**config.mk**
```make
export PLATFORM = asap7
export DESIGN_NAME = pc_fetch_unit
export DESIGN_NICKNAME = d
export VERILOG_FILES = /design/src/rtl/core_pkg.sv /design/src/rtl/out_buf_reg.sv /design/src/rtl/pc_fetch_unit.sv
export SDC_FILE = /design/constraint.sdc
export NUM_CORES = 1
export LEC_CHECK = 0
export ABC_CLOCK_PERIOD_IN_PS = 307
export BUFFER_PORTS_ARGS = -buffer_cell BUFx2_ASAP7_75t_R
export CAP_MARGIN = 20
export CORE_MARGIN = 1
export CORE_UTILIZATION = 50
export CORNER = BC
export CTS_BUF_LIST = BUFx2_ASAP7_75t_R
export DETAILED_ROUTE_END_ITERATION = 6
export PLACE_DENSITY = 0.77
export SLEW_MARGIN = 20
export SYNTH_ARGS = -nofsm -noshare
export SYNTH_HDL_FRONTEND = slang
export SYNTH_SLANG_ARGS = --single-unit
```
**constraint.sdc**
```tcl
# times in ps, capacitances in fF
create_clock -name clk -period 307 [get_ports clk]
set_input_delay 15.35 -clock clk [delete_from_list [all_inputs] [get_ports clk]]
set_output_delay 15.35 -clock clk [all_outputs]
set_load 3 [all_outputs]
```
**src/rtl/core_pkg.sv**
```systemverilog
// core_pkg: shared widths, reset PC, fetch step and fetch FSM state type.
package core_pkg;
    localparam int DEF_ADDR_W = 32;
    localparam int DEF_INST_W = 32;
    localparam logic [31:0] DEF_RESET_PC = 32'h0000_0000;
    localparam int DEF_PC_STEP = 4;
    typedef enum logic [1:0] {RUN, BUBBLE, HALT} fetch_state_t;
endpackage

```
**src/rtl/out_buf_reg.sv**
```systemverilog
// out_buf_reg: one-entry valid/ready register holding {pc, inst}, flush has priority.
module out_buf_reg #(
    parameter int ADDR_W = 32,
    parameter int INST_W = 32
) (
    input  logic              clk,
    input  logic              rst,
    input  logic              flush_i,
    input  logic              load_i,
    input  logic [ADDR_W-1:0] pc_i,
    input  logic [INST_W-1:0] inst_i,
    input  logic              ready_i,
    output logic              valid_o,
    output logic [ADDR_W-1:0] pc_o,
    output logic [INST_W-1:0] inst_o
);
    logic              valid_q, valid_d;
    logic [ADDR_W-1:0] pc_q;
    logic [INST_W-1:0] inst_q;
    always_comb valid_d = flush_i ? 1'b0 : load_i ? 1'b1 : valid_q && !ready_i;
    always_ff @(posedge clk or posedge rst) begin
        if (rst) begin
            valid_q <= 1'b0;
            pc_q    <= '0;
            inst_q  <= '0;
        end else begin
            valid_q <= valid_d;
            if (load_i && !flush_i) begin
                pc_q   <= pc_i;
                inst_q <= inst_i;
            end
        end
    end
    assign valid_o = valid_q;
    assign pc_o    = pc_q;
    assign inst_o  = inst_q;
endmodule

```
**src/rtl/pc_fetch_unit.sv**
```systemverilog
// pc_fetch_unit: owns the PC, issues req/ack memory fetches and buffers words toward Fetch.
module pc_fetch_unit import core_pkg::*; #(
    parameter int          ADDR_W   = DEF_ADDR_W,
    parameter int          INST_W   = DEF_INST_W,
    parameter logic [ADDR_W-1:0] RESET_PC = ADDR_W'(DEF_RESET_PC),
    parameter int          PC_STEP  = DEF_PC_STEP
) (
    input  logic              clk,
    input  logic              rst,
    input  logic              redirect_valid,
    input  logic [ADDR_W-1:0] redirect_pc,
    output logic              mem_req,
    output logic [ADDR_W-1:0] mem_addr,
    input  logic              mem_ack,
    input  logic [INST_W-1:0] mem_rdata,
    output logic              out_valid,
    input  logic              out_ready,
    output logic [ADDR_W-1:0] out_pc,
    output logic [INST_W-1:0] out_inst,
    output logic              halted,
    output logic [15:0]       fetch_count
);
    fetch_state_t      state_q, state_d;
    logic [ADDR_W-1:0] pc_q, pc_d;
    logic [15:0]       count_q;
    logic              redirect, misaligned, accept, drain;
    assign redirect   = redirect_valid && state_q != HALT;
    assign misaligned = (redirect_pc & ADDR_W'(PC_STEP - 1)) != '0;
    assign accept     = mem_req && mem_ack;
    assign drain      = out_valid && out_ready;
    always_ff @(posedge clk or posedge rst) begin
        if (rst) state_q <= RUN;
        else     state_q <= state_d;
    end
    always_comb state_d = redirect ? (misaligned ? HALT : BUBBLE) : (state_q == BUBBLE ? RUN : state_q);
    // Request is withdrawn combinationally so reset or a redirect never leaves a stale request.
    always_comb begin
        mem_req = !rst && state_q == RUN && !redirect_valid && (!out_valid || out_ready);
        halted  = state_q == HALT;
    end
    always_comb pc_d = redirect ? redirect_pc : accept ? pc_q + ADDR_W'(PC_STEP) : pc_q;
    always_ff @(posedge clk or posedge rst) begin
        if (rst) begin
            pc_q    <= RESET_PC;
            count_q <= '0;
        end else begin
            pc_q    <= pc_d;
            count_q <= count_q + 16'(drain);
        end
    end
    assign mem_addr    = pc_q;
    assign fetch_count = count_q;
    out_buf_reg #(.ADDR_W(ADDR_W), .INST_W(INST_W)) u_out_buf (
        .clk     (clk),
        .rst     (rst),
        .flush_i (redirect),
        .load_i  (accept),
        .pc_i    (pc_q),
        .inst_i  (mem_rdata),
        .ready_i (out_ready),
        .valid_o (out_valid),
        .pc_o    (out_pc),
        .inst_o  (out_inst)
    );
endmodule

```
**asap7_excerpts/config.mk**
```make
# Excerpt of asap7/config.mk
# A value set with ?= is a default, which the design's own settings replace.
export DONT_USE_CELLS          = *x1p*_ASAP7* *xp*_ASAP7*
export DONT_USE_CELLS          += SDF* ICG*
export IO_PLACER_H             ?= M4
export IO_PLACER_V             ?= M5
export PLACE_DENSITY ?= 0.60
export MIN_ROUTING_LAYER       ?= M2
export MIN_CLK_ROUTING_LAYER   ?= M4
export MAX_ROUTING_LAYER       ?= M7
```
**asap7_excerpts/tech.lef**
```lef
# Excerpt of asap7/lef/asap7_tech_1x_201209.lef
LAYER M1
  TYPE ROUTING ;
  DIRECTION VERTICAL ;
  PITCH 0.036 ;
  WIDTH 0.018 ;
END M1
LAYER M2
  TYPE ROUTING ;
  DIRECTION HORIZONTAL ;
  WIDTH 0.018 ;
  PITCH 0.045 0.036 ;
END M2
LAYER M3
  TYPE ROUTING ;
  DIRECTION VERTICAL ;
  PITCH 0.036 ;
  WIDTH 0.018 ;
END M3
LAYER M4
  TYPE ROUTING ;
  DIRECTION HORIZONTAL ;
  PITCH 0.048 ;
  WIDTH 0.024 ;
END M4
LAYER M5
  TYPE ROUTING ;
  DIRECTION VERTICAL ;
  PITCH 0.048 ;
  WIDTH 0.024 ;
END M5
LAYER M6
  TYPE ROUTING ;
  DIRECTION HORIZONTAL ;
  PITCH 0.064 ;
  WIDTH 0.032 ;
END M6
LAYER M7
  TYPE ROUTING ;
  DIRECTION VERTICAL ;
  PITCH 0.064 ;
  WIDTH 0.032 ;
  TYPE ROUTING ;
  DIRECTION VERTICAL ;
END M7
# Excerpt of asap7/lef/asap7sc7p5t_28_R_1x_220121a.lef
SITE asap7sc7p5t
  CLASS CORE ;
  SIZE 0.054 BY 0.270 ;
END asap7sc7p5t
```
**asap7_excerpts/setRC.tcl**
```tcl
# Excerpt of asap7/setRC.tcl
# Resistance in kohm and capacitance in fF, per um of wire. Final timing uses extracted values instead.
set_layer_rc -layer M2 -resistance 4.62311E-02 -capacitance 1.84542E-01
set_layer_rc -layer M3 -resistance 3.63251E-02 -capacitance 1.53955E-01
set_layer_rc -layer M4 -resistance 2.03083E-02 -capacitance 1.89434E-01
set_layer_rc -layer M5 -resistance 1.93005E-02 -capacitance 1.71593E-01
set_layer_rc -layer M6 -resistance 1.18619E-02 -capacitance 1.76146E-01
set_layer_rc -layer M7 -resistance 1.25311E-02 -capacitance 1.47030E-01
set_wire_rc -signal -resistance 3.23151E-02 -capacitance 1.73323E-01
set_wire_rc -clock -resistance 5.13971E-02 -capacitance 1.44549E-01
```
**asap7_excerpts/cells.lib**
```liberty
/* An excerpt, not the whole library; the values are those that the flow read. Cells: for some kinds
   of gate, the type with the most instances after synthesis of run 1. It also covers part of the
   worst setup path after layout of run 1. Some of that path's arcs have their delay table, in full.
   Units and nominal conditions, the same in each file, are given once. Everything else is left out.
   */
/* asap7/lib/NLDM/asap7sc7p5t_AO_RVT_FF_nldm_211120.lib.gz */
library (asap7sc7p5t_AO_RVT_FF_nldm_211120) {
  delay_model : table_lookup;
  capacitive_load_unit (1,ff);
  leakage_power_unit : "1pW";
  time_unit : "1ps";
  voltage_unit : "1V";
  input_threshold_pct_fall : 50;
  input_threshold_pct_rise : 50;
  nom_temperature : 0;
  nom_voltage : 0.77;
  output_threshold_pct_fall : 50;
  output_threshold_pct_rise : 50;
  slew_lower_threshold_pct_fall : 10;
  slew_lower_threshold_pct_rise : 10;
  slew_upper_threshold_pct_fall : 90;
  slew_upper_threshold_pct_rise : 90;
  operating_conditions (PVT_0P77V_0C) {
    process : 1;
    temperature : 0;
    voltage : 0.77;
  }
  lu_table_template (delay_template_7x7_x1) {
    variable_1 : input_net_transition;
    variable_2 : total_output_net_capacitance;
  }
  cell (AO21x1_ASAP7_75t_R) {
    area : 0.08748;
    leakage_power () {
      value : 82.0151;
    }
    pin (Y) {
      direction : output;
      function : "(A1 * A2) + (B)";
      timing () {
        related_pin : "A1";
        timing_sense : positive_unate;
        timing_type : combinational;
        cell_rise (delay_template_7x7_x1) {
          index_1 ("5, 10, 20, 40, 80, 160, 320");
          index_2 ("0.72, 1.44, 2.88, 5.76, 11.52, 23.04, 46.08");
          values ( \
            "12.3055, 14.5756, 18.6417, 26.3407, 41.4758, 71.6442, 131.91", \
            "13.1817, 15.4555, 19.5162, 27.1924, 42.3259, 72.4991, 132.773", \
            "14.6324, 16.9478, 21.0517, 28.7675, 43.9163, 74.0792, 134.357", \
            "16.6418, 18.9863, 23.1403, 30.9362, 46.1613, 76.3499, 136.627", \
            "19.4189, 21.8306, 26.0481, 33.8641, 49.1102, 79.3977, 139.703", \
            "22.4473, 25.0522, 29.416, 37.2563, 52.5083, 82.8766, 143.398", \
            "24.9463, 27.905, 32.6417, 40.7703, 56.2426, 86.6612, 147.136" \
          );
        }
      }
    }
    pin (A1) {
      direction : input;
      capacitance : 0.620008;
    }
    pin (A2) {
      direction : input;
      capacitance : 0.634173;
    }
    pin (B) {
      direction : input;
      capacitance : 0.634463;
    }
  }
}
/* asap7/lib/NLDM/asap7sc7p5t_INVBUF_RVT_FF_nldm_220122.lib.gz */
library (asap7sc7p5t_INVBUF_RVT_FF_nldm_211120) {
  cell (INVx1_ASAP7_75t_R) {
    area : 0.04374;
    leakage_power () {
      value : 32.6162;
    }
    pin (Y) {
      direction : output;
      function : "!A";
    }
    pin (A) {
      direction : input;
      capacitance : 0.683716;
    }
  }
}
/* asap7/lib/NLDM/asap7sc7p5t_OA_RVT_FF_nldm_211120.lib.gz */
library (asap7sc7p5t_OA_RVT_FF_nldm_211120) {
  cell (OA21x2_ASAP7_75t_R) {
    area : 0.10206;
    leakage_power () {
      value : 118.393;
    }
    pin (Y) {
      direction : output;
      function : "(A1 * B) + (A2 * B)";
    }
    pin (A1) {
      direction : input;
      capacitance : 0.618357;
    }
    pin (A2) {
      direction : input;
      capacitance : 0.64849;
    }
    pin (B) {
      direction : input;
      capacitance : 0.636321;
    }
  }
}
/* asap7/lib/NLDM/asap7sc7p5t_SIMPLE_RVT_FF_nldm_211120.lib.gz */
library (asap7sc7p5t_SIMPLE_RVT_FF_nldm_250407) {
  lu_table_template (delay_template_7x7) {
    variable_1 : input_net_transition;
    variable_2 : total_output_net_capacitance;
  }
  cell (AND2x2_ASAP7_75t_R) {
    area : 0.08748;
    pin (Y) {
      direction : output;
      function : "(A * B)";
      timing () {
        related_pin : "B";
        timing_sense : positive_unate;
        timing_type : combinational;
        cell_rise (delay_template_7x7) {
          index_1 ("5, 10, 20, 40, 80, 160, 320");
          index_2 ("1.44, 2.88, 5.76, 11.52, 23.04, 46.08, 92.16");
          values ( \
            "14.5526, 17.064, 21.3821, 29.3052, 44.6323, 75.0805, 135.871", \
            "16.0074, 18.5079, 22.8394, 30.7643, 46.0984, 76.553, 137.348", \
            "18.674, 21.1732, 25.5252, 33.439, 48.7714, 79.2408, 140.036", \
            "22.2, 24.7497, 29.1523, 37.1895, 52.5519, 83.0027, 143.811", \
            "26.787, 29.3834, 33.8191, 41.8233, 57.2419, 87.7866, 148.593", \
            "32.2677, 35.0826, 39.6322, 47.6557, 62.9111, 93.4601, 154.605", \
            "38.3376, 41.5458, 46.4652, 54.6509, 69.957, 100.328, 161.188" \
          );
        }
      }
    }
    pin (A) {
      direction : input;
      capacitance : 0.565527;
    }
    pin (B) {
      direction : input;
      capacitance : 0.577011;
    }
  }
  cell (NOR2x1_ASAP7_75t_R) {
    area : 0.08748;
    pin (Y) {
      direction : output;
      function : "(!A * !B)";
      timing () {
        related_pin : "B";
        timing_sense : negative_unate;
        timing_type : combinational;
        cell_fall (delay_template_7x7) {
          index_1 ("5, 10, 20, 40, 80, 160, 320");
          index_2 ("0.72, 1.44, 2.88, 5.76, 11.52, 23.04, 46.08");
          values ( \
            "5.76459, 7.58798, 11.061, 17.8188, 31.1867, 57.8425, 111.108", \
            "7.09374, 9.07232, 12.5792, 19.3799, 32.7821, 59.4597, 112.744", \
            "8.81029, 11.4265, 15.6103, 22.5113, 35.9617, 62.696, 115.993", \
            "11.1162, 14.5169, 20.0074, 28.5541, 42.3803, 69.1332, 122.453", \
            "14.1667, 18.6409, 25.8586, 37.1815, 54.4579, 82.1005, 135.469", \
            "18.2503, 24.149, 33.5791, 48.4299, 71.3225, 106.142, 161.47", \
            "23.5388, 31.4111, 43.8414, 63.4648, 93.5587, 139.744, 209.659" \
          );
        }
      }
    }
    pin (A) {
      direction : input;
      capacitance : 1.08944;
    }
    pin (B) {
      direction : input;
      capacitance : 1.10419;
    }
  }
  cell (OR3x1_ASAP7_75t_R) {
    area : 0.08748;
    cell_leakage_power : 72.8067;
    leakage_power () {
      value : 72.8067;
    }
    pin (Y) {
      direction : output;
      function : "(A) + (B) + (C)";
    }
    pin (A) {
      direction : input;
      capacitance : 0.653695;
    }
    pin (B) {
      direction : input;
      capacitance : 0.613187;
    }
    pin (C) {
      direction : input;
      capacitance : 0.646268;
    }
  }
}
/* asap7/lib/NLDM/asap7sc7p5t_SEQ_RVT_FF_nldm_220123.lib */
library (asap7sc7p5t_SEQ_RVT_FF_nldm_220123) {
  cell (DFFASRHQNx1_ASAP7_75t_R) {
    area : 0.37908;
    leakage_power () {
      value : 190.671;
    }
    pin (QN) {
      direction : output;
      function : "IQN";
    }
    pin (CLK) {
      direction : input;
      capacitance : 0.503152;
    }
    pin (D) {
      direction : input;
      capacitance : 0.623429;
    }
    pin (RESETN) {
      direction : input;
      capacitance : 0.802909;
    }
    pin (SETN) {
      direction : input;
      capacitance : 1.16446;
    }
    ff (IQN,IQNN) {
      clear : "!SETN";
      clocked_on : "CLK";
      next_state : "!D";
      preset : "!RESETN";
    }
  }
}
```
Cells and area after synthesis of run 1, for the excerpt's cell types
Cells by type
  INVx1: count 124, area 5.424 µm²
  DFFASRHQNx1: count 115, area 43.594 µm²
  OR3x1: count 87, area 7.611 µm²
  OA21x2: count 66, area 6.736 µm²
  AO21x1: count 36, area 3.149 µm²
  AND2x2: count 11, area 0.962 µm²
  NOR2x1: count 11, area 0.962 µm²
  types not in the excerpt (26): count 149, area 16.432 µm²
  all cells: count 599, area 84.870 µm²

Slew, load and delay along the final worst setup path of run 1
With extracted wires. A load is pins plus wire; the timer also models wire resistance, so a delay can differ from the table's value at that load.
Launch
  path type: flip-flop to flip-flop
  launch clock arrival: 57.8 ps
Arc by arc
  DFFASRHQNx1: timing arc CLK->QN, transitions rise->rise, wire delay to the input 0.0 ps, slew at the input 24.1 ps, fanout 5, output load 4.17 fF, arc delay 55.6 ps
  NOR2x1: timing arc B->Y, transitions rise->fall, wire delay to the input 0.2 ps, slew at the input 35.9 ps, fanout 2, output load 1.46 fF, arc delay 13.9 ps
  OR5x2: timing arc E->Y, transitions fall->fall, wire delay to the input 0.1 ps, slew at the input 15.9 ps, fanout 2, output load 3.39 fF, arc delay 45.0 ps
  INVx3: timing arc A->Y, transitions fall->rise, wire delay to the input 0.2 ps, slew at the input 19.6 ps, fanout 7, output load 5.36 fF, arc delay 12.2 ps
  AND2x2: timing arc B->Y, transitions rise->rise, wire delay to the input 0.5 ps, slew at the input 16.0 ps, fanout 16, output load 14.13 fF, arc delay 34.6 ps
  BUFx6f: timing arc A->Y, transitions rise->rise, wire delay to the input 1.1 ps, slew at the input 48.5 ps, fanout 54, output load 41.79 fF, arc delay 25.0 ps
  AO21x1: timing arc A1->Y, transitions rise->rise, wire delay to the input 28.3 ps, slew at the input 97.2 ps, fanout 1, output load 0.67 fF, arc delay 19.9 ps
  AO221x1: timing arc B1->Y, transitions rise->rise, wire delay to the input 0.0 ps, slew at the input 8.9 ps, fanout 1, output load 0.76 fF, arc delay 18.1 ps
  BUFx2: timing arc A->Y, transitions rise->rise, wire delay to the input 0.1 ps, slew at the input 11.6 ps, fanout 1, output load 0.67 fF, arc delay 13.6 ps
At the end point
  arrival: 326.3 ps
  required time: 350.0 ps
  path slack: 23.8 ps

==> results_dict.tcl, run 1 <==
set metrics [dict create \
    place_hpwl_um 1460 \
    tritoncts "done" \
    number_of_port_buffers 183 \
    first_global_vias 6920 \
    final-max-slew-violation-count 0 \
    syn_inst 599 \
    arrival_ps 326 \
    areaGrowthSynthToFinish_pct 38.4 \
    fmax_ghz 3.53 \
    worst_hold_slack_ps -2.42 \
    totalWireLength_um 2170 \
    syn-cell-area_sq_um 84.9 \
    postSynthAreaPerCell_sq_um 0.142 \
    start_kind "flop" \
    run_status "finished with violations" \
    maxSlewHeadroom 0.561 \
    synth_area_leaders "DFFASRHQNx1_ASAP7_75t_R 51%, OR3x1_ASAP7_75t_R 9.0%, OA21x2_ASAP7_75t_R 7.9%" \
    antenna_left 0 \
    grtUsageTotal 0.116 \
    clkTransAtPathRegs_ps 24 \
    vias 7605 \
    htreeDepth 4 \
    cts_root_buffer "BUFx2_ASAP7_75t_R" \
    timing.critical_path.to "mem_addr[28]" \
    regToRegStartpoint "u_out_buf.valid_o" \
    power_density_mw_per_mm2 7940 \
    fp.dieW_um 15.0 \
    reg2reg_slack_ps 24 \
    drt-wirelength-per-cell_um 1.90 \
    synth_cell_type_count 33 \
    synth_warnings 1 \
    mostFrequentLayoutCell "BUFx2_ASAP7_75t_R" \
    grt_setup_unrepaired "no" \
    grt_max_degree 69 \
    fp.dieArea_sq_um 226 \
    hp-class "primary input to asynchronous set/reset pin" \
    period_share 0.923 \
    finalWorstSetupSlack_ps 23.8 \
    leakagePower_nw 59.1 \
    nFillCells 833 \
    insertedDiodeCount 0 \
    io_pins 184 \
    yosysSeqAreaShare 0.514 \
    gp_congestion 0.563 \
    final_util 0.714 \
    grt_remaining_overflow 0 \
    vias_per_cell 6.64 \
    regToRegEndpoint "mem_addr[28]" \
    place_ws_ps 50.2 \
    worst_pin_slew_ps 140 \
    layout-drive-gt1-share 0.471 \
    total_nets_final 1108 \
    detail_route.drc_violations 0 \
    postCtsSetupBuffers 0 \
    post-layout-total-power_mw 0.933 \
    violations_in_the_final_reports "negative hold slack" \
    clk-insertion-delay-late_ps 58 \
    clock_path_buffers 2 \
    r2r.worst_path.cells 8 \
    setup_tns_ps 0 \
    clock-skew-final_ps 5.47 \
    required_ps 350 \
    critPathLaunch "u_out_buf.valid_o" \
    placementRows 47 \
    cts_buffers 17 \
    layout.cells.most_common_list "358 x BUFx2_ASAP7_75t_R, 123 x INVx1_ASAP7_75t_R, 115 x DFFASRHQNx1_ASAP7_75t_R, 115 x TIEHIx1_ASAP7_75t_R, 87 x OR3x1_ASAP7_75t_R" \
    grt_first_pass_wirelength_um 3410 \
    dr.pass1.iters 4 \
    dieHeight_um 15.0 \
    floorplan.initialDensity 0.516 \
    maxCapViolCount 0 \
    ys_seq_elements 115 \
    finalCriticalPeriod_ps 283 \
    timing.setup.critical_path_class "flop to flop" \
    netlist.area_leader.share 0.514 \
    crit_path_end_kind "flop" \
    clock_sink_count 115 \
    path_max_fanout 54 \
    report.final.setup_viol 0 \
    yosysTopAreaCell "DFFASRHQNx1_ASAP7_75t_R" \
    design.core.area_sq_um 164 \
    hold_violations 2 \
    drt_iter0_markers 213 \
    vdd_ir_drop_max_mv 2.67 \
]
==> Yosys cell counts <==
master / n
OR3x4_ASAP7_75t_R: 1
NOR3x1_ASAP7_75t_R: 7
AOI221x1_ASAP7_75t_R: 1
OR4x2_ASAP7_75t_R: 4
AOI21x1_ASAP7_75t_R: 1
OR5x1_ASAP7_75t_R: 5
OAI22x1_ASAP7_75t_R: 2
DFFASRHQNx1_ASAP7_75t_R: 115
AOI211x1_ASAP7_75t_R: 2
INVx1_ASAP7_75t_R: 124
AND2x2_ASAP7_75t_R: 11
AND5x1_ASAP7_75t_R: 1
AO221x1_ASAP7_75t_R: 5
NOR2x1_ASAP7_75t_R: 11
BUFx3_ASAP7_75t_R: 4
OR2x2_ASAP7_75t_R: 9
OR4x1_ASAP7_75t_R: 9
OAI21x1_ASAP7_75t_R: 6
BUFx2_ASAP7_75t_R: 31
AO32x1_ASAP7_75t_R: 8
OR2x4_ASAP7_75t_R: 1
NAND2x1_ASAP7_75t_R: 4
AND4x1_ASAP7_75t_R: 8
OR3x1_ASAP7_75t_R: 87
AO22x1_ASAP7_75t_R: 7
XNOR2x2_ASAP7_75t_R: 13
TIEHIx1_ASAP7_75t_R: 1
OA21x2_ASAP7_75t_R: 66
INVx3_ASAP7_75t_R: 1
OR3x2_ASAP7_75t_R: 1
OA211x2_ASAP7_75t_R: 13
AO21x1_ASAP7_75t_R: 36
AND3x1_ASAP7_75t_R: 4
==> worst min-delay path by stage <==
stage                               start                  to  slack, ps  cells after the start
after floorplan            redirect_valid          state_q[1]         15                      2
after global placement                rst          state_q[0]         27                      2
after detailed placement              rst          state_q[1]         26                      2
after CTS                         mem_ack  u_out_buf.pc_o[11]        0.2                      4
after global routing      redirect_pc[10]        mem_addr[10]       0.04                      5
final                                 rst         mem_addr[0]         -2                      5
==> through the flow <==
step / cell area [sq um] / std cells
global placement: 104 / 961
finish: 117 / 1145
floorplan: 89.9 / 713
global route: 117 / 1145
CTS: 117 / 1136
detailed placement: 104 / 961
==> cells by family (layout without fill, tap and decap cells) <==
group | count (synthesis) | in the layout | share of synthesized area
buffers and inverters | 160 | 498 | 0.0955
DFF | 115 | 115 | 0.514
and+or+nand+nor | 163 | 163 | 0.181
xor gates and xnor gates | 13 | 13 | 0.0246
AOI/OAI and AO/OA | 147 | 147 | 0.184
other | 1 | 115 | 0.000515
==> per-layer routing <==
metal	GRT usage	share of wire	up-vias	wire, um
M7	0	0	-	0
M6	0	0	0	0
M1	-	-	2770	-
M4	0.0424	0.13	110	276
M5	0.0356	0.041	0	88
M2	0.258	0.33	4091	722
M3	0.234	0.50	634	1080
==> worst max-delay path, cell delays in order, from the launching register on <==
cell and delay (ps):
DFFASRHQNx1_ASAP7_75t_R 56, NOR2x1_ASAP7_75t_R 14, OR5x2_ASAP7_75t_R 45, INVx3_ASAP7_75t_R 12
AND2x2_ASAP7_75t_R 35, BUFx6f_ASAP7_75t_R 25, AO21x1_ASAP7_75t_R 20, AO221x1_ASAP7_75t_R 18
BUFx2_ASAP7_75t_R 14
==> layout make-up <==
class,instances,area [sq um],share of cell area
Clock buffer,22,1.60,0.0137
Clock inverter,9,0.539,0.00459
Timing Repair Buffer,342,25.3,0.215
Sequential cell,115,43.6,0.371
Multi-Input combinational cell,323,33.1,0.282
Inverter,125,5.51,0.0469
Tie cell,115,5.03,0.0428
Tap cell,94,2.74,0.0233
==> state kept, by name, indices dropped and copies added, names as in the netlist <==
signal             flops
u_out_buf.valid_o      1
u_out_buf.pc_o        32
mem_addr              32
state_q                2
u_out_buf.inst_o      32
fetch_count           16
==> repair_timing <==
item                      in CTS  in global routing
hold buffers                 144                  9
hold endpoints to repair      84                  9
resized for setup              0                  0
==> power by group <==
group          switching, mW  internal, mW
Sequential            0.0210         0.395
Combinational          0.107         0.101
Clock                  0.205         0.103
Total                  0.333         0.600
Power figures use the tool's default switching activity.
==> inputs of run 2 (changes only) <==
--- a/config.mk
+++ b/config.mk
@@ -9,4 +9,5 @@
 export BUFFER_PORTS_ARGS = -buffer_cell BUFx2_ASAP7_75t_R
 export CAP_MARGIN = 20
+export CORE_ASPECT_RATIO = 1.1
 export CORE_MARGIN = 1
 export CORE_UTILIZATION = 50
@@ -14,5 +15,5 @@
 export CTS_BUF_LIST = BUFx2_ASAP7_75t_R
 export DETAILED_ROUTE_END_ITERATION = 6
-export PLACE_DENSITY = 0.77
+export PLACE_DENSITY_LB_ADDON = 0.25
 export SLEW_MARGIN = 20
 export SYNTH_ARGS = -nofsm -noshare
==> constraint.sdc (replaced) <==
# times in ps, capacitances in fF
create_clock -name clk -period 307 [get_ports clk]
set_input_delay 15.35 -clock clk [delete_from_list [all_inputs] [get_ports clk]]
set_output_delay 15.35 -clock clk [all_outputs]
set_load 2 [all_outputs]
==> results_dict.tcl, run 2 (synthesis results as in run 1) <==
set metrics [dict create \
    number_of_port_buffers 183 \
    critPathLaunch "u_out_buf.valid_o" \
    clkTransAtPathRegs_ps 25 \
    detail_route.drc_violations 0 \
    fp.dieArea_sq_um 226 \
    tritoncts "done" \
    fmax_ghz 3.38 \
    vdd_ir_drop_max_mv 2.73 \
    dpl_cell_area_sq_um 104 \
    floorplan.initialDensity 0.508 \
    required_ps 351 \
    worst_path_largest_cell_delay_ps 56 \
    path_max_fanout 46 \
    cts_resized 0 \
    design.core.area_sq_um 167 \
    grt_remaining_overflow 0 \
    worstPathCellList "NOR2x1 -> OR5x2 -> INVx3 -> AND2x2 -> BUFx6f -> AO21x1 -> AO221x1 -> BUFx2" \
    fp.dieW_um 14.4 \
    pwr-share-seq 0.447 \
    grt_max_degree 60 \
    run_status "completed" \
    layout.cells.most_common_list "353 x BUFx2_ASAP7_75t_R, 123 x INVx1_ASAP7_75t_R, 115 x DFFASRHQNx1_ASAP7_75t_R, 115 x TIEHIx1_ASAP7_75t_R, 87 x OR3x1_ASAP7_75t_R" \
    route.layer.m2.wl_um 733 \
    finalCriticalPeriod_ps 296 \
    internal_power_mw 0.595 \
    vias 7441 \
    critical_path.slowest_cell "DFFASRHQNx1_ASAP7_75t_R" \
    proportion_of_total_power_due_to_net_switching 0.360 \
    placementRows 50 \
    start_kind "flop" \
    grtUsageTotal 0.115 \
    p_switching_mw 0.335 \
    grt_setup_unrepaired "no" \
    final_util 0.704 \
    drt_iter0_markers 182 \
    hp-class "primary input to flop" \
    post-layout-total-power_mw 0.930 \
    final-max-slew-violation-count 0 \
    worst_pin_slew_ps 140 \
    grt_first_pass_wirelength_um 3400 \
    layout-drive-gt1-share 0.471 \
    m3_wirelength_um 1040 \
    hold_violations 0 \
    cts_root_buffer "BUFx2_ASAP7_75t_R" \
    clock-skew-final_ps 5.62 \
    clock_path_buffers 2 \
    io_pins 184 \
    share_clk_of_total_power 0.340 \
    clock_sink_count 115 \
    antenna_left 0 \
    areaGrowthSynthToFinish_pct 38.6 \
    report.final.setup_viol 0 \
    first_global_vias 7125 \
    dr.pass1.iters 4 \
    cts_buffers 17 \
    timing.setup.critical_path_class "flop to flop" \
    regToRegStartpoint "u_out_buf.valid_o" \
    comb_power_share 0.213 \
    dieHeight_um 15.7 \
    leakagePower_nw 58.9 \
    vias_per_cell 6.46 \
    worstHoldStart "redirect_pc[31]" \
    arrival_ps 340 \
    path_buf_inv 3 \
    design_area_sq_um 118 \
    totalWireLength_um 2120 \
    maxSlewHeadroom 0.562 \
    mostFrequentLayoutCell "BUFx2_ASAP7_75t_R" \
    maxCapViolCount 0 \
    clk-insertion-delay-late_ps 58 \
    insertedDiodeCount 0 \
    power_density_mw_per_mm2 7910 \
    total_nets_final 1107 \
    setup_tns_ps 0 \
    kind_of_cell_with_the_highest_combined_delay_on_the_critical_path "simple AND/OR/NAND/NOR gates" \
    period_share 0.963 \
    crit_path_end_kind "flop" \
    m4_length_um 253 \
    gp_congestion 0.611 \
    drt-wirelength-per-cell_um 1.84 \
    htreeDepth 4 \
    place_hpwl_um 1460 \
]
[run 2: what timing repair did]
action,CTS,global route
endpoints found under the hold margin,102,8
hold buffers,148,3
setup buffers,0,0
[run 2: power groups by stage]
stage                     Combinational (mW)  Clock (mW)  Sequential [mW]
after detailed placement               0.154           0            0.427
after CTS                              0.196       0.320            0.415
after global placement                 0.153           0            0.426
final                                  0.198       0.317            0.416
after global routing                   0.208       0.337            0.417
after floorplan                       0.0966           0            0.426
[run 2: final timing paths]
check,to,slack [ps],cells past startpoint
setup / recovery,mem_addr[26],11,8
hold / removal,mem_addr[31],4,4
setup reg to reg,mem_addr[26],11,8
hold reg to reg,u_out_buf.pc_o[11],41,1
max in group asynchronous,u_out_buf.inst_o[9],209,6
min in group asynchronous,fetch_count[0],12,5
[run 2: tightest hold or removal path, stage by stage]
cell	delay [ps]
BUFx2_ASAP7_75t_R	11
BUFx2_ASAP7_75t_R	12
AO22x1_ASAP7_75t_R	15
OR3x1_ASAP7_75t_R	20
[run 2: area by class of cell]
cell class                      count  area, sq um
Timing Repair Buffer              341         25.1
Clock inverter                     13        0.875
Inverter                          125         5.51
Multi-Input combinational cell    323         33.1
Tie cell                          115         5.03
Fill cell                         845         49.4
Sequential cell                   115         43.6
Clock buffer                       19         1.39
Tap cell                          100         2.92
[run 2: through the flow]
| stage | setup WS, ps | cells | hold WS [ps] |
|---|---|---|---|
| 2_1_floorplan | 78.9 | 713 | 14.8 |
| 3_3_place_gp | 47.8 | 968 | 32.4 |
| 3_5_place_dp | 42.5 | 968 | 33.0 |
| 4_1_cts | 29.9 | 1148 | 0.0949 |
| 5_1_grt | 13.4 | 1151 | 0.217 |
| 6_report | 11.4 | 1151 | 3.62 |
[run 2: per-layer routing]
layer	vias to the layer above	part of all wire	global-route usage
M7	-	0	0
M6	0	0	0
M5	0	0.042	0.0372
M4	100	0.12	0.0377
M3	556	0.49	0.234
M2	4016	0.35	0.256
M1	2769	-	-
==> inputs of run 3 (changes only) <==
ABC_AREA = 1   (was unset)
SLEW_MARGIN = unset   (was 20)
==> results_dict.tcl, run 3 <==
set metrics [dict create \
    clock-skew-final_ps 5.78 \
    grtUsageTotal 0.112 \
    pwr-share-seq 0.413 \
    ys_seq_elements 115 \
    insertedDiodeCount 0 \
    fp.dieArea_sq_um 246 \
    syn-cell-area_sq_um 93.5 \
    synth_cell_type_count 30 \
    dr.pass1.iters 3 \
    proportion_of_total_power_due_to_net_switching 0.415 \
    number_of_port_buffers 183 \
    grt_first_pass_wirelength_um 3550 \
    yosysSeqAreaShare 0.466 \
    fmax_ghz 3.76 \
    path_max_fanout 20 \
    areaGrowthSynthToFinish_pct 38.9 \
    ys_dominant_reg_cell "DFFASRHQNx1_ASAP7_75t_R" \
    netlist.area_leader.share 0.466 \
    synthArstFlopShare 1.00 \
    syn_inst 687 \
    worstPathCellList "NOR2x1 -> NOR2x1 -> AOI21x1 -> BUFx6f -> AOI22x1 -> BUFx2 -> NAND2x1 -> BUFx2" \
    totalWireLength_um 2230 \
    cts-hold-fix-buffers 193 \
    postSynthAreaPerCell_sq_um 0.136 \
    gp_congestion 0.558 \
    grt_setup_unrepaired "no" \
    leakagePower_nw 67.6 \
    grt_remaining_overflow 0 \
    drt_iter0_markers 210 \
    total_nets_final 1251 \
    final-max-slew-violation-count 0 \
    xor_xnor_cell_area_share_of_the_yosys_netlist 0.0396 \
    dieHeight_um 16.3 \
    mostFrequentLayoutCell "BUFx2_ASAP7_75t_R" \
    place_hpwl_um 1460 \
    place_ws_ps 72.5 \
    power_density_mw_per_mm2 9790 \
    critical_path.slowest_cell "AOI21x1_ASAP7_75t_R" \
    vdd_ir_drop_max_mv 3.48 \
    first_global_vias 7465 \
    hold_violations 0 \
    required_ps 352 \
    synth_comb_area_leader "simple AND/OR/NAND/NOR gates" \
    setup_tns_ps 0 \
    cts_buffers 17 \
    synth.top_cells.by_count "126 x INVx1_ASAP7_75t_R, 115 x DFFASRHQNx1_ASAP7_75t_R, 91 x NOR2x1_ASAP7_75t_R" \
    worst_pin_slew_ps 119 \
    share_clk_of_total_power 0.256 \
    period_share 0.866 \
    maxSlewHeadroom 0.628 \
    comb_power_share 0.332 \
    yosysTopAreaCell "DFFASRHQNx1_ASAP7_75t_R" \
    arrival_ps 311 \
    layout-drive-gt1-share 0.412 \
    start_kind "flop" \
    maxCapViolCount 0 \
    yosys.area_share.simple 0.238 \
    timing.setup.critical_path_class "flop to flop" \
    run_status "completed" \
    yosys.area_share.adder 0 \
    antenna_left 0 \
    synth_warnings 1 \
    io_pins 184 \
    nFillCells 961 \
    cts_resized 0 \
    fp.dieW_um 15.0 \
    synth_area_leaders "DFFASRHQNx1_ASAP7_75t_R 47%, NOR2x1_ASAP7_75t_R 8.5%, AO21x1_ASAP7_75t_R 6.3%" \
    synth_compound_gate_area_share 0.160 \
    clock_sink_count 115 \
    clkTransAtPathRegs_ps 22 \
    design.core.area_sq_um 182 \
    clk-insertion-delay-late_ps 59 \
    clock_path_buffers 2 \
    hp-class "primary input to flop" \
    drt-wirelength-per-cell_um 1.72 \
    p_switching_mw 0.527 \
    tritoncts "done" \
    yosys.cell_count.top_type "INVx1_ASAP7_75t_R" \
    cts_root_buffer "BUFx2_ASAP7_75t_R" \
    floorplan.initialDensity 0.514 \
    internal_power_mw 0.744 \
    htreeDepth 4 \
    finalCriticalPeriod_ps 266 \
    vias 7812 \
    crit_path_end_kind "flop" \
    layout.cells.most_common_list "409 x BUFx2_ASAP7_75t_R, 125 x INVx1_ASAP7_75t_R, 115 x DFFASRHQNx1_ASAP7_75t_R, 115 x TIEHIx1_ASAP7_75t_R, 91 x NOR2x1_ASAP7_75t_R" \
    report.final.setup_viol 0 \
    grt_max_degree 53 \
    vias_per_cell 6.01 \
    detail_route.drc_violations 0 \
    postCtsSetupBuffers 0 \
    worst_path_largest_cell_delay_ps 60 \
    finalWorstSetupSlack_ps 41.2 \
    placementRows 52 \
]
[run 3: cell families after synthesis]
kind of cell / count (synthesis)
and+or+nand+nor: 243
xor gates and xnor gates: 23
buffers and inverters: 164
other: 1
DFF: 115
AOI/OAI and AO/OA: 141
[run 3: final cells by class]
class | count | area [sq um] | share of cell area
flip-flops and latches | 115 | 43.6 | 0.336
multi-input cells | 407 | 40.9 | 0.315
repair buffers | 397 | 29.3 | 0.226
inverters | 129 | 5.70 | 0.0439
tie cells | 115 | 5.03 | 0.0387
well taps | 104 | 3.03 | 0.0234
clock buffers | 20 | 1.46 | 0.0112
clock inverters | 12 | 0.831 | 0.00640
[run 3: critical path, delay by kind of cell, from the launching register on]
kind	cells	cell delay, ps
AND/OR/NAND/NOR	3	55
buffers and inverters	3	65
AO/OA/AOI/OAI	2	70
flip-flops	1	54
[run 3: power groups by stage]
stage	clock, mW	combinational, mW	sequential (mW)
after CTS	0.329	0.416	0.524
after global placement	0	0.358	0.537
final	0.325	0.422	0.525
after detailed placement	0	0.359	0.537
after global routing	0.346	0.442	0.529
after floorplan	0	0.291	0.509
[run 3: worst paths after layout]
path	start	to	slack, ps	cells after the start
setup / recovery	state_q[1]	mem_addr[7]	41	8
hold / removal	out_ready	u_out_buf.valid_o	4	6
setup reg to reg	state_q[1]	mem_addr[7]	41	8
hold reg to reg	fetch_count[9]	fetch_count[9]	39	1
max in group asynchronous	rst	mem_addr[15]	199	5
min in group asynchronous	rst	u_out_buf.inst_o[23]	10	4
[run 3: per-stage QoR]
| step | util | total power, mW | area, sq um | cells | hold slack, ps |
|---|---|---|---|---|---|
| 2_1_floorplan | - | 0.801 | 98.4 | 801 | 16.8 |
| 3_3_place_gp | 0.619 | 0.895 | 113 | 1061 | 30.0 |
| 3_5_place_dp | 0.619 | 0.896 | 113 | 1061 | 30.5 |
| 4_1_cts | 0.708 | 1.27 | 129 | 1286 | 0.0412 |
| 5_1_grt | 0.714 | 1.32 | 130 | 1299 | 0.193 |
| 6_report | 0.714 | 1.27 | 130 | 1299 | 3.87 |
[run 3: routing by layer]
layer | share of wire | global-route usage | up-vias | routed length [um]
M5 | 0.045 | 0.0346 | 0 | 101
M4 | 0.11 | 0.0343 | 109 | 245
M7 | 0 | 0 | - | 0
M6 | 0 | 0 | 0 | 0
M1 | - | - | 2990 | -
M2 | 0.34 | 0.242 | 4175 | 758
M3 | 0.50 | 0.237 | 538 | 1130
